<file path="src/rtl/ddr3_arb_pkg.sv">
// Shared types and constants for the DDR3 application-port arbiter.
// Holds the controller command encodings, the arbiter states and the round-robin picker.
package ddr3_arb_pkg;

    localparam logic [2:0] CMD_WR = 3'b000;
    localparam logic [2:0] CMD_RD = 3'b001;

    typedef enum logic {
        IDLE,
        BURST
    } state_t;

    // Wide enough for the maximum of four requesters.
    typedef logic [1:0] req_idx_t;

    // First requester with valid set, searching from last+1 and wrapping modulo n.
    function automatic req_idx_t rr_pick(input logic [3:0] valid, input req_idx_t last,
                                         input int unsigned n);
        req_idx_t pick;
        req_idx_t idx;
        logic     found;
        pick  = last;
        found = 1'b0;
        for (int unsigned i = 1; i <= 4; i++) begin
            idx = req_idx_t'((32'(last) + i) % n);
            if (i <= n && !found && valid[idx]) begin
                pick  = idx;
                found = 1'b1;
            end
        end
        return pick;
    endfunction

endpackage

</file>
<file path="src/rtl/ddr3_arb_tag_fifo.sv">
// Tag FIFO: remembers which requester issued each outstanding read command.
// Pop-then-push is allowed when full; a pop while empty is ignored.
module ddr3_arb_tag_fifo
    import ddr3_arb_pkg::*;
#(
    parameter int unsigned DEPTH = 16
) (
    input  logic     clk,
    input  logic     rst,
    input  logic     push,
    input  req_idx_t din,
    input  logic     pop,
    output req_idx_t dout,
    output logic     full,
    output logic     empty
);

    localparam int unsigned AW = $clog2(DEPTH);

    logic [AW-1:0] wp;
    logic [AW-1:0] rp;
    logic [AW:0]   cnt;
    req_idx_t      mem [DEPTH];
    logic          pop_ok;
    logic          push_ok;

    assign empty   = (cnt == '0);
    assign full    = (cnt == (AW+1)'(DEPTH));
    assign pop_ok  = pop && !empty;
    assign push_ok = push && (!full || pop_ok);
    assign dout    = mem[rp];

    always_ff @(posedge clk or posedge rst) begin
        if (rst) begin
            wp  <= '0;
            rp  <= '0;
            cnt <= '0;
        end else begin
            if (push_ok) wp <= wp + 1'b1;
            if (pop_ok)  rp <= rp + 1'b1;
            cnt <= cnt + (AW+1)'(push_ok) - (AW+1)'(pop_ok);
        end
    end

    always_ff @(posedge clk) begin
        if (push_ok) mem[wp] <= din;
    end

endmodule

</file>
<file path="src/rtl/ddr3_port_arbiter.sv">
// Round-robin burst arbiter sharing one DDR3 controller app port between NREQ requesters.
// Bursts are split into BL8 commands; read data is routed back through a tag FIFO.
module ddr3_port_arbiter
    import ddr3_arb_pkg::*;
#(
    parameter int unsigned NREQ      = 2,
    parameter int unsigned ADDR_W    = 28,
    parameter int unsigned DATA_W    = 128,
    parameter int unsigned LEN_W     = 8,
    parameter int unsigned ADDR_INC  = 8,
    parameter int unsigned TAG_DEPTH = 16
) (
    input  logic                             axi_aclk,
    input  logic                             axi_areset,
    input  logic [NREQ-1:0]                  req_valid,
    output logic [NREQ-1:0]                  req_ready,
    input  logic [NREQ-1:0]                  req_write,
    input  logic [NREQ-1:0][ADDR_W-1:0]      req_addr,
    input  logic [NREQ-1:0][LEN_W-1:0]       req_len,
    input  logic [NREQ-1:0]                  wr_valid,
    output logic [NREQ-1:0]                  wr_ready,
    input  logic [NREQ-1:0][DATA_W-1:0]      wr_data,
    input  logic [NREQ-1:0][DATA_W/8-1:0]    wr_mask,
    output logic [NREQ-1:0]                  rd_valid,
    output logic [DATA_W-1:0]                rd_data,
    output logic                             app_en,
    output logic [2:0]                       app_cmd,
    output logic [ADDR_W-1:0]                app_addr,
    input  logic                             app_rdy,
    output logic                             app_wdf_wren,
    output logic                             app_wdf_end,
    output logic [DATA_W-1:0]                app_wdf_data,
    output logic [DATA_W/8-1:0]              app_wdf_mask,
    input  logic                             app_wdf_rdy,
    input  logic                             app_rd_data_valid,
    input  logic [DATA_W-1:0]                app_rd_data,
    output logic                             rd_err
);

    localparam int unsigned CNT_W = LEN_W + 1;

    state_t               state;
    req_idx_t             gnt;
    req_idx_t             rr_ptr;
    req_idx_t             pick;
    logic                 wr_q;
    logic [LEN_W-1:0]     len_q;
    logic [CNT_W-1:0]     cmd_cnt;
    logic [CNT_W-1:0]     dat_cnt;
    logic [CNT_W-1:0]     cmd_nxt;
    logic [CNT_W-1:0]     dat_nxt;
    logic [CNT_W-1:0]     beats;
    logic [ADDR_W-1:0]    cmd_addr;

    logic                 sel_write;
    logic [ADDR_W-1:0]    sel_addr;
    logic [LEN_W-1:0]     sel_len;
    logic                 sel_wvalid;
    logic [DATA_W-1:0]    sel_wdata;
    logic [DATA_W/8-1:0]  sel_wmask;

    logic                 burst;
    logic                 wdf_open;
    logic                 cmd_fire;
    logic                 wdf_fire;
    logic                 done;
    logic                 tag_full;
    logic                 tag_empty;
    logic                 pop_ok;
    req_idx_t             tag_head;

    assign pick = rr_pick(4'(req_valid), rr_ptr, NREQ);

    always_comb begin
        sel_write  = 1'b0;
        sel_addr   = '0;
        sel_len    = '0;
        sel_wvalid = 1'b0;
        sel_wdata  = '0;
        sel_wmask  = '0;
        for (int unsigned i = 0; i < NREQ; i++) begin
            if (gnt == req_idx_t'(i)) begin
                sel_write  = req_write[i];
                sel_addr   = req_addr[i];
                sel_len    = req_len[i];
                sel_wvalid = wr_valid[i];
                sel_wdata  = wr_data[i];
                sel_wmask  = wr_mask[i];
            end
        end
    end

    assign burst    = (state == BURST);
    assign beats    = CNT_W'(len_q) + 1'b1;
    assign wdf_open = burst && wr_q && (dat_cnt < beats);

    // Write commands trail accepted data beats so the controller never sees a command without data.
    assign app_en   = burst && (wr_q ? (dat_cnt > cmd_cnt) : ((cmd_cnt < beats) && !tag_full));
    assign app_cmd  = (burst && !wr_q) ? CMD_RD : CMD_WR;
    assign app_addr = cmd_addr;

    assign app_wdf_wren = wdf_open && sel_wvalid;
    assign app_wdf_end  = app_wdf_wren;
    assign app_wdf_data = wdf_open ? sel_wdata : '0;
    assign app_wdf_mask = wdf_open ? sel_wmask : '0;

    assign cmd_fire = app_en && app_rdy;
    assign wdf_fire = app_wdf_wren && app_wdf_rdy;
    assign cmd_nxt  = cmd_cnt + CNT_W'(cmd_fire);
    assign dat_nxt  = dat_cnt + CNT_W'(wdf_fire);
    assign done     = (cmd_nxt == beats) && (!wr_q || (dat_nxt == beats));

    assign pop_ok  = app_rd_data_valid && !tag_empty;
    assign rd_data = pop_ok ? app_rd_data : '0;

    always_comb begin
        wr_ready = '0;
        rd_valid = '0;
        for (int unsigned i = 0; i < NREQ; i++) begin
            wr_ready[i] = wdf_open && app_wdf_rdy && (gnt == req_idx_t'(i));
            rd_valid[i] = pop_ok && (tag_head == req_idx_t'(i));
        end
    end

    ddr3_arb_tag_fifo #(
        .DEPTH (TAG_DEPTH)
    ) u_tag_fifo (
        .clk   (axi_aclk),
        .rst   (axi_areset),
        .push  (cmd_fire && !wr_q),
        .din   (gnt),
        .pop   (app_rd_data_valid),
        .dout  (tag_head),
        .full  (tag_full),
        .empty (tag_empty)
    );

    // IDLE grants in two steps: a registered req_ready pulse, then the fields are latched.
    always_ff @(posedge axi_aclk or posedge axi_areset) begin
        if (axi_areset) begin
            state     <= IDLE;
            rr_ptr    <= req_idx_t'(NREQ - 1);
            gnt       <= '0;
            req_ready <= '0;
            wr_q      <= 1'b0;
            len_q     <= '0;
            cmd_cnt   <= '0;
            dat_cnt   <= '0;
            cmd_addr  <= '0;
            rd_err    <= 1'b0;
        end else begin
            req_ready <= '0;
            if (app_rd_data_valid && tag_empty) rd_err <= 1'b1;
            case (state)
                IDLE: begin
                    if (|req_ready) begin
                        wr_q     <= sel_write;
                        len_q    <= sel_len;
                        cmd_addr <= sel_addr;
                        cmd_cnt  <= '0;
                        dat_cnt  <= '0;
                        state    <= BURST;
                    end else if (|req_valid) begin
                        for (int unsigned i = 0; i < NREQ; i++) begin
                            req_ready[i] <= (pick == req_idx_t'(i));
                        end
                        gnt    <= pick;
                        rr_ptr <= pick;
                    end
                end
                BURST: begin
                    cmd_cnt <= cmd_nxt;
                    dat_cnt <= dat_nxt;
                    if (cmd_fire) cmd_addr <= cmd_addr + ADDR_W'(ADDR_INC);
                    if (done) state <= IDLE;
                end
                default: state <= IDLE;
            endcase
        end
    end

endmodule

</file>
<file path="config.mk">
export PLATFORM = asap7
export DESIGN_NAME = ddr3_port_arbiter
export DESIGN_NICKNAME = d
export VERILOG_FILES = /design/src/rtl/ddr3_arb_pkg.sv /design/src/rtl/ddr3_arb_tag_fifo.sv /design/src/rtl/ddr3_port_arbiter.sv
export SDC_FILE = /design/constraint.sdc
export NUM_CORES = 1
export LEC_CHECK = 0
export BUFFER_PORTS_ARGS = -buffer_cell BUFx2_ASAP7_75t_R
export CORE_UTILIZATION = 25
export CORNER = TC
export DETAILED_ROUTE_END_ITERATION = 7
export GPL_TIMING_DRIVEN = 0
export SLEW_MARGIN = 5
export SYNTH_ARGS = -nofsm -noshare
export SYNTH_HDL_FRONTEND = slang
export SYNTH_HIERARCHICAL = 1
export SYNTH_MINIMUM_KEEP_SIZE = 0
export SYNTH_SLANG_ARGS = --single-unit
</file>
<file path="constraint.sdc">
# times in ps, capacitances in fF
create_clock -name axi_aclk -period 1405 [get_ports axi_aclk]
set_clock_uncertainty 20 [all_clocks]
set_input_delay 281 -clock axi_aclk [delete_from_list [all_inputs] [get_ports axi_aclk]]
set_output_delay 281 -clock axi_aclk [all_outputs]
set_load 0.5 [all_outputs]
</file>
==> qor.csv, run 1 <==
metric,value,unit
status,"finished, final reports clean",
crit path kind,reg2out,
fin crit period,835,ps
initial core utilization,25.3,%
slowest cell on the critical path,DFFASRHQNx1,
hold path depth,2,
clock root buffer,BUFx8,
Layout area overhead,41.3,%
Final HPWL DP,9160,um
Power Internal,0.521,mW
Clk pwr share,6.9,%
Critical Path Sink Type,primary output,
Clock transition at path regs,24,ps
vias per cell,7.33,
Ports,812,
M2 Resource Use GR,24.6,%
antenna fix cells,0,
M3 GRT Util,26.0,%
die area,811,um2
setup bufs post-CTS,0,
WL final,10200,um
"Top FF cell, synth",DFFASRHQNx1,
"commonest non-fill, non-tap cell in the layout",BUFx2,
post-route ant nets,0,
DRC marker count from the first detailed-route iteration,395,
nets@finish,3025,
Hold Path Class,reg2reg,
Synth Cell Area,175,um2
share of cells above drive strength 1,53.2,%
most frequent CP cell,BUFx2,
die width,28.5,um
switching part of the total,45.4,%
GP Congestion,0.679,
VDD IR max,0.000940,V
max cap viols,0,
first-pass GRT wire length,13300,um
CTS Buffer Depth,2,
CTS tree,built,
Die H,28.5,um
actual slew at the worst max-slew pin,123,ps
Lkg Pwr,217,nW
part of the power in registers,16.2,%
power density over the cells,3850,mW/mm2
setup TNS,0,ps
GR Overflow Total,0,
Std-Cell Core Area,692,um2
synthesized flop and latch total,107,
Startpoint Class,flop,
dominant cells by area after synthesis,"AND3x1 17%, DFFASRHQNx1 16%, AO21x1 14%",
drt pass-1 iters,5,
Slew headroom,61.7,%
M4 usage,9.59,%
worst skew pair latency,61,ps
RSZ-0062 raised after global routing,false,
Yosys warnings,33,
largest net degree at the start of global routing,29,
Post-synth ARST share,70.1,%
row cnt,97,
design area,248,um2
switching pwr,0.433,mW
residual DRC count,0,
Max Slew Vio Count,0,
most frequent cells in the layout,"953 x BUFx2, 347 x AND3x1, 290 x AO21x1",
Max Fclk,1200,MHz
global routing's busiest layer,M3,
cts hold-fix bufs,0,
Yosys cell types,53,
post-synthesis area per instance,0.108,um2
CTS Sinks,107,
htree depth,3,
Fin. Hold Viols,0,
input/output buffers,809,
worst endpoint data arrival time,534,ps
crit-path cells,OR5x1 -> BUFx6f -> OR5x1 -> AO21x1 -> OA31x2 -> OAI22x1 -> BUFx2 -> BUFx2 -> AND3x1 -> BUFx2,
TritonCTS Buffers,9,
WL per Instance,3.69,um
post-synth top area cell,AND3x1,
Final period util,59.5,%
vias in the first global route,18700,
critical-path maximum fanout,10,
post-synthesis cell count,1629,
Placed Instance Area,245,um2
post-cts sizing count,0,
sequential area share after synthesis,21.6,%
Required @ worst endpoint,1104,ps
Worst R2R Path Depth,15,
critical path's largest stage delay,86,ps
Synth top area share,17.3,%
Tot GR Track Use,14.4,%
detailed-route via count,20300,
Setup-failing EPs final,0,
combinational share of power,76.8,%
[Yosys cell counts, types with 2 or more instances]
cell type    count
AND5x1          14
AO32x1          16
AND4x1           8
AOI211x1         3
OA21x2          43
OA22x2           5
BUFx6f           6
OAI22x1          4
AO31x2           4
XNOR2x1          2
AOI21x1         15
INVx1          129
AO21x2           8
AOI22x1          4
AO21x1         290
TIEHIx1          2
DFFASRHQNx1     75
NOR3x1           2
BUFx2          144
BUFx3            4
OR2x6            2
AO22x1           6
OA211x2         29
NOR2x1          29
XNOR2x2         31
AO221x1          8
OR2x2           10
NAND2x1         54
OR5x1           10
AO222x2          2
NAND3x1          2
AND2x2         203
AND3x1         347
OAI21x1          6
OA33x2           2
XOR2x2           5
OR4x1           22
DFFHQNx1        32
OA31x2           9
OR3x1           29
[power groups by stage]
stage / clock network [mW] / logic (mW) / registers [mW]
6_report: 0.0661 / 0.734 / 0.155
5_1_grt: 0.0696 / 0.764 / 0.157
4_1_cts: 0.0666 / 0.734 / 0.155
3_5_place_dp: 0 / 0.733 / 0.157
3_3_place_gp: 0 / 0.727 / 0.157
2_1_floorplan: 0 / 0.515 / 0.153
[cell families (layout without fill, tap and decap cells)]
logic type	count (synthesis)	count (layout)	share of synthesized area, %
other	3	77	0.0749
adders and majority gates	1	1	0.116
DFF	107	107	21.6
xor gates and xnor gates	38	38	3.49
buffers and inverters	285	1112	10.0
AOI/OAI and AO/OA	457	457	26.7
and+or+nand+nor	738	738	38.0
[registers in the layout (all words and copies together), names as in the netlist]
signal and flops:
dat_cnt 9, req_ready 2, u_tag_fifo/wp 4, gnt 2
wr_q 1, u_tag_fifo/mem 32, u_tag_fifo/rp 4, len_q 8
cmd_cnt 9, u_tag_fifo/cnt 5, rd_err 1, burst 1
app_addr 28, rr_ptr 1
[layer usage]
metal | routed length, um | part of all wire (%)
M2 | 2820 | 28
M3 | 4220 | 41
M4 | 1740 | 17
M5 | 1320 | 13
M6 | 123 | 1.2
M7 | 6 | 0.059
[critical path, delay by kind of cell (launching register included)]
kind	cells	cell delay, ps
simple gates	3	153
compound gates	3	78
buf+inv	4	146
flops	1	86
[area by class of cell]
cell class	count	area, um2
tie	77	3.37
multi-input combinational	1234	120
fill	3597	444
tap	243	7.09
sequential	107	37.8
clock inverter	5	0.437
buffer	156	11.9
timing repair buffer	811	59.5
clock buffer	11	2.11
inverter	129	5.66
[path summary, 6_finish.rpt]
check / startpoint / endpoint / slack [ps]
worst max-delay path: len_q[2]$_DFFE_PP0P_ / app_wdf_data[94] / 570
max in group asynchronous: axi_areset / rr_ptr[0]$_DFFE_PP1P_ / 1016
worst min register to register: u_tag_fifo/mem[2][1]$_DFFE_PP_ / u_tag_fifo/mem[2][1]$_DFFE_PP_ / 47
worst min-delay path: u_tag_fifo/mem[2][1]$_DFFE_PP_ / u_tag_fifo/mem[2][1]$_DFFE_PP_ / 47
min in group asynchronous: axi_areset / len_q[6]$_DFFE_PP0P_ / 228
worst max register to register: len_q[2]$_DFFE_PP0P_ / u_tag_fifo/cnt[4]$_DFF_PP0_ / 734
[metrics by stage]
step	instances	power [mW]	hold slack [ps]	util (%)	setup slack (ps)
floorplan	1703	0.668	43.3	-	705
global placement	2755	0.884	45.6	35.4	640
detailed placement	2757	0.890	46.5	35.4	635
CTS	2773	0.955	46.8	35.8	567
global route	2773	0.990	49.0	35.8	552
finish	2773	0.955	47.1	35.8	570
(Power assumes the default switching activity.)
==> run 2, diff against run 1 <==
Settings changed: ABC_AREA set to 1.
Clock period 1405 ps to 800 ps, I/O delays scaled along.
==> run 2 against run 1 <==
- wire length shrank 14%
- sequential power shrank 5%
- flip-flop and latch count is the same
- synthesized cell count shrank 16%
- clock-buffer cell count is the same
- critical path depth grew 4
- combinational power shrank 70%
- cell area shrank 4.7%
- via count shrank 14%
- utilization grew 0.66 points
- setup slack lost 470 ps
- die area shrank 6.6%
==> qor.csv, run 2 <==
metric,value,unit
Synth Cell Area,163,um2
max cap viols,0,
DRC marker count from the first detailed-route iteration,252,
VDD IR max,0.00130,V
Final period util,87.1,%
Fin. Hold Viols,0,
nets@finish,2757,
Std-Cell Core Area,647,um2
critical path's largest stage delay,60,ps
Max Fclk,1430,MHz
antenna fix cells,0,
actual slew at the worst max-slew pin,129,ps
drt pass-1 iters,4,
die area,757,um2
htree depth,3,
# fillers,3394,
RSZ-0062 raised after global routing,false,
"count leader, synth",AND2x2,
vias in the first global route,16000,
row cnt,94,
GP Congestion,0.683,
Critical Path Sink Type,primary output,
setup ws final,103,ps
TritonCTS Buffers,9,
register area,37.8,um2
Lkg Pwr,224,nW
first-pass GRT wire length,11800,um
post-synth top area cell,DFFASRHQNx1,
Slew headroom,59.7,%
most frequent cells in the layout,"908 x BUFx2, 293 x AND2x2, 182 x AO22x1",
CTS Buffer Depth,2,
post-synthesis cell count,1361,
synthesized flop and latch total,107,
CP Launch Point,len_q[0]$_DFFE_PP0P_,
Required @ worst endpoint,620,ps
Tot GR Track Use,13.4,%
post-synthesis area per instance,0.120,um2
dominant cells by area after synthesis,"DFFASRHQNx1 17%, AND2x2 16%, AO22x1 15%",
die width,27.5,um
pre-CTS setup slack,169,ps
CTS Sinks,107,
clock root buffer,BUFx8,
area of the multi-input gates,111,um2
initial core utilization,25.2,%
share of cells above drive strength 1,59.2,%
fin crit period,697,ps
Worst Hold Launch,u_tag_fifo/mem[7][1]$_DFFE_PP_,
Clock transition at path regs,22,ps
post-route ant nets,0,
WL per Instance,3.53,um
"Top FF cell, synth",DFFASRHQNx1,
Max Slew Vio Count,0,
slowest cell on the critical path,DFFASRHQNx1,
Layout area overhead,44.9,%
detailed-route via count,17500,
residual DRC count,0,
largest net degree at the start of global routing,28,
setup TNS,0,ps
Die H,27.5,um
sequential area share after synthesis,23.2,%
setup bufs post-CTS,0,
Yosys cell types,46,
Synth top area share,17.5,%
Final HPWL DP,8010,um
Yosys warnings,33,
Startpoint Class,flop,
GR Overflow Total,0,
crit path kind,reg2out,
"commonest non-fill, non-tap cell in the layout",BUFx2,
Ports,812,
CTS tree,built,
input/output buffers,809,
Largest register FFs,32,
worst endpoint data arrival time,517,ps
critical-path maximum fanout,10,
worst skew pair latency,59,ps
post-cts sizing count,0,
Synth top cells by count,"293 x AND2x2, 182 x AO22x1, 122 x INVx1",
cts hold-fix bufs,0,
WL final,8820,um
Post-synth ARST share,70.1,%
crit-path cells,BUFx6f -> NOR2x2 -> NAND2x2 -> NOR2x2 -> NAND2x2 -> NAND2x2 -> XOR2x2 -> NAND2x1 -> INVx1 -> AOI21x1 -> BUFx2 -> BUFx2 -> AND2x2 -> BUFx2,
worst r2r src,len_q[0]$_DFFE_PP0P_,
Setup-failing EPs final,0,
Largest Register,u_tag_fifo/mem,
power density over the cells,2100,mW/mm2
vias per cell,7.02,
status,"finished, final reports clean",
Hold Path Class,reg2reg,
[run 2: changes by cell type after synthesis, moves of 28 or more]
cell     change
AND2x2      +90
AND3x1     -328
AO21x1     -222
AO22x1     +176
AOI21x1     +66
BUFx2       -45
NOR2x1      +64
OA21x2      -28
OAI21x1     +40
XOR2x2      +28
[run 2: path summary, 6_finish.rpt]
check                                            endpoint  slack [ps]  cells past startpoint
setup / recovery                        app_wdf_data[115]         103                     14
setup reg to reg              u_tag_fifo/cnt[4]$_DFF_PP0_         186                     18
hold / removal             u_tag_fifo/mem[7][1]$_DFFE_PP_          32                      1
hold reg to reg            u_tag_fifo/mem[7][1]$_DFFE_PP_          32                      1
min in group asynchronous              rd_err$_DFFE_PP0P_         102                      2
max in group asynchronous           rr_ptr[0]$_DFFE_PP1P_         530                      4
[run 2: worst max-delay path, delay by kind of cell (launching register included)]
kind                      cells  cell delay, ps
and+or+nand+nor               7             180
DFF                           1              60
xor gates and xnor gates      1              35
buffers and inverters         5             148
AOI/OAI and AO/OA             1              22
[run 2: per-layer routing]
metal | GRT usage (%) | vias to the layer above | routed length, um
M7 | 0 | - | 1
M6 | 0.309 | 8 | 22
M5 | 7.00 | 8 | 809
M4 | 12.3 | 519 | 1870
M3 | 19.2 | 1699 | 2970
M2 | 29.3 | 9025 | 3150
M1 | - | 6288 | -
[run 2: report_power, final]
part	switching, mW	internal [mW]	total [mW]	leakage (nW)
Sequential	0.0105	0.136	0.147	19.0
Clock	0.0633	0.0680	0.131	4.33
Combinational	0.0948	0.122	0.217	200
[run 2: layout make-up]
type / count / area share (%)
Buffer: 109 / 3.55
Clock buffer: 11 / 1.04
Clock inverter: 5 / 0.408
Inverter: 127 / 2.41
Multi-Input combinational cell: 1015 / 47.0
Sequential cell: 107 / 16.0
Tap cell: 236 / 2.92
Tie cell: 77 / 1.43
Timing Repair Buffer: 811 / 25.2
[run 2: logic make-up after synthesis]
logic type | share of synthesized area [%]
DFF | 23.2
xor gates and xnor gates | 3.97
and+or+nand+nor | 32.3
adders and majority gates | 0.125
AOI/OAI and AO/OA | 31.7
buffers and inverters | 8.63
other | 0.0806
[run 2: through the flow]
stage	area [um2]	utilization [%]	total power, mW	std cells	hold WS (ps)
finish	236	36.5	0.495	2498	32.1
global route	236	36.5	0.512	2498	34.1
CTS	236	36.5	0.497	2498	32.7
detailed placement	232	35.9	0.367	2482	32.6
global placement	232	35.8	0.365	2480	31.7
floorplan	166	-	0.280	1435	30.5
==> run 3, diff against run 2 <==
Settings changed: GPL_ROUTABILITY_DRIVEN set to 0, PLACE_DENSITY set to 0.48.
==> run 3 against run 2 <==
- worst hold slack better by 0.29 ps
- non-clock buffer count did not move
- global-route usage rose by 0.83 points
- via count fell by 0.60%
- wire length rose by 5.5%
- combinational power about the same
- clock-buffer cell count shrank 2
- highest routed layer is now M5
==> qor.csv, run 3 (synthesized netlist as in run 2, its figures left out) <==
metric,value,unit
status,"finished, final reports clean",
crit path kind,reg2out,
worst skew pair latency,61,ps
slowest cell on the critical path,DFFASRHQNx1,
Non-Filler Instances,2498,
input/output buffers,809,
Critical Path Sink Type,primary output,
switching part of the total,36.6,%
M4 WL,1650,um
critical path's largest stage delay,61,ps
Clk pwr share,23.7,%
share of cells above drive strength 1,59.2,%
die area,757,um2
Largest register FFs,32,
DP Cell Count,2482,
Tot GR Track Use,14.2,%
Final period util,85.8,%
CTS tree,built,
power density over the cells,2040,mW/mm2
VDD IR max,0.00123,V
setup bufs post-CTS,0,
DRT M2 WL,3540,um
final hold slack,32.4,ps
initial core utilization,25.2,%
CTS Buffer Depth,2,
Layout area overhead,44.7,%
Slew headroom,63.8,%
nets@finish,2757,
"commonest non-fill, non-tap cell in the layout",BUFx2,
WL final,9310,um
WL per Instance,3.73,um
max cap viols,0,
Max Fclk,1460,MHz
Ports,812,
setup TNS,0,ps
Required @ worst endpoint,620,ps
Largest Register,u_tag_fifo/mem,
GR Overflow Total,0,
vias per cell,6.98,
Fin. Hold Viols,0,
detailed-route via count,17400,
Hold Path Class,reg2reg,
CTS Sinks,107,
DRC marker count from the first detailed-route iteration,242,
Setup-failing EPs final,0,
M3 WL,3360,um
Std-Cell Core Area,647,um2
clock root buffer,BUFx8,
fin crit period,686,ps
drt pass-1 iters,4,
uppermost layer routed,M5,
kind of cell adding the most delay to the critical path,simple AND/OR/NAND/NOR gates,
post-cts sizing count,0,
Lkg Pwr,223,nW
RSZ-0062 raised after global routing,false,
die width,27.5,um
Worst Path Buf+Inv,5,
part of the power in registers,30.7,%
crit-path cells,BUFx6f -> NOR2x2 -> NAND2x2 -> NOR2x2 -> NAND2x2 -> NAND2x2 -> XOR2x2 -> NAND2x1 -> INVx1 -> AOI21x1 -> BUFx2 -> BUFx2 -> AND2x2 -> BUFx2,
Final HPWL DP,8420,um
antenna fix cells,0,
TritonCTS Buffers,9,
residual DRC count,0,
switching pwr,0.176,mW
row cnt,94,
actual slew at the worst max-slew pin,116,ps
Power Internal,0.304,mW
largest net degree at the start of global routing,27,
Clock transition at path regs,25,ps
worst endpoint data arrival time,506,ps
combinational share of power,45.6,%
most frequent cells in the layout,"908 x BUFx2, 293 x AND2x2, 182 x AO22x1",
cts hold-fix bufs,0,
critical-path maximum fanout,10,
vias in the first global route,16100,
Max Slew Vio Count,0,
post-route ant nets,0,
Die H,27.5,um
htree depth,3,
# fillers,3532,
first-pass GRT wire length,12400,um
Startpoint Class,flop,
[run 3: cell count changes in the layout (fill, tap and decap cells not counted), sizes merged]
cell / previous run / this run
BUF: 931 / 929
CKINVDC: 2 / 3
INV: 130 / 131
[run 3: area by class of cell]
class	instances	area, um2	area share (%)
Sequential cell	107	37.8	16.0
Multi-Input combinational cell	1015	111	47.1
Tap cell	236	6.88	2.92
Tie cell	77	3.37	1.43
Clock inverter	7	1.44	0.613
Timing Repair Buffer	811	59.6	25.3
Clock buffer	9	1.57	0.669
Inverter	127	5.69	2.41
Buffer	109	8.38	3.56
[run 3: path summary, 6_finish.rpt]
kind	start	to	slack (ps)	cells after the start
setup / recovery	len_q[0]$_DFFE_PP0P_	app_wdf_mask[1]	114	14
hold / removal	u_tag_fifo/mem[15][0]$_DFFE_PP_	u_tag_fifo/mem[15][0]$_DFFE_PP_	32	1
setup reg to reg	len_q[0]$_DFFE_PP0P_	u_tag_fifo/cnt[4]$_DFF_PP0_	185	18
hold reg to reg	u_tag_fifo/mem[15][0]$_DFFE_PP_	u_tag_fifo/mem[15][0]$_DFFE_PP_	32	1
max in group asynchronous	axi_areset	rr_ptr[0]$_DFFE_PP1P_	540	4
min in group asynchronous	axi_areset	cmd_cnt[5]$_DFFE_PP0P_	99	2
[run 3: worst register-to-register path, delay by kind of cell (launching register included)]
family,cells,stage delay [ps]
simple gates,8,208
flops,1,61
buf+inv,2,43
xor+xnor,3,124
compound gates,4,112
fa+ha+maj,1,28
[run 3: metal layers]
layer / global-route usage, % / up-vias
M1: - / 6287
M2: 31.2 / 9206
M3: 22.1 / 1500
M4: 11.8 / 448
M5: 6.46 / 0
M6: 0 / 0
M7: 0 / -
[run 3: per-stage QoR]
stage	util [%]	instance area [um2]	total power, mW	setup WS, ps
finish	36.4	235	0.479	114
global route	36.4	235	0.495	86.1
CTS	36.4	235	0.480	106
detailed placement	35.9	232	0.370	176
global placement	35.8	232	0.369	177
floorplan	-	166	0.280	247
[run 3: power groups by stage]
stage          Combinational [mW]  Sequential [mW]  Clock (mW)
2_1_floorplan               0.130            0.150           0
3_3_place_gp                0.217            0.151           0
3_5_place_dp                0.218            0.151           0
4_1_cts                     0.219            0.147       0.114
5_1_grt                     0.228            0.148       0.119
6_report                    0.219            0.147       0.114
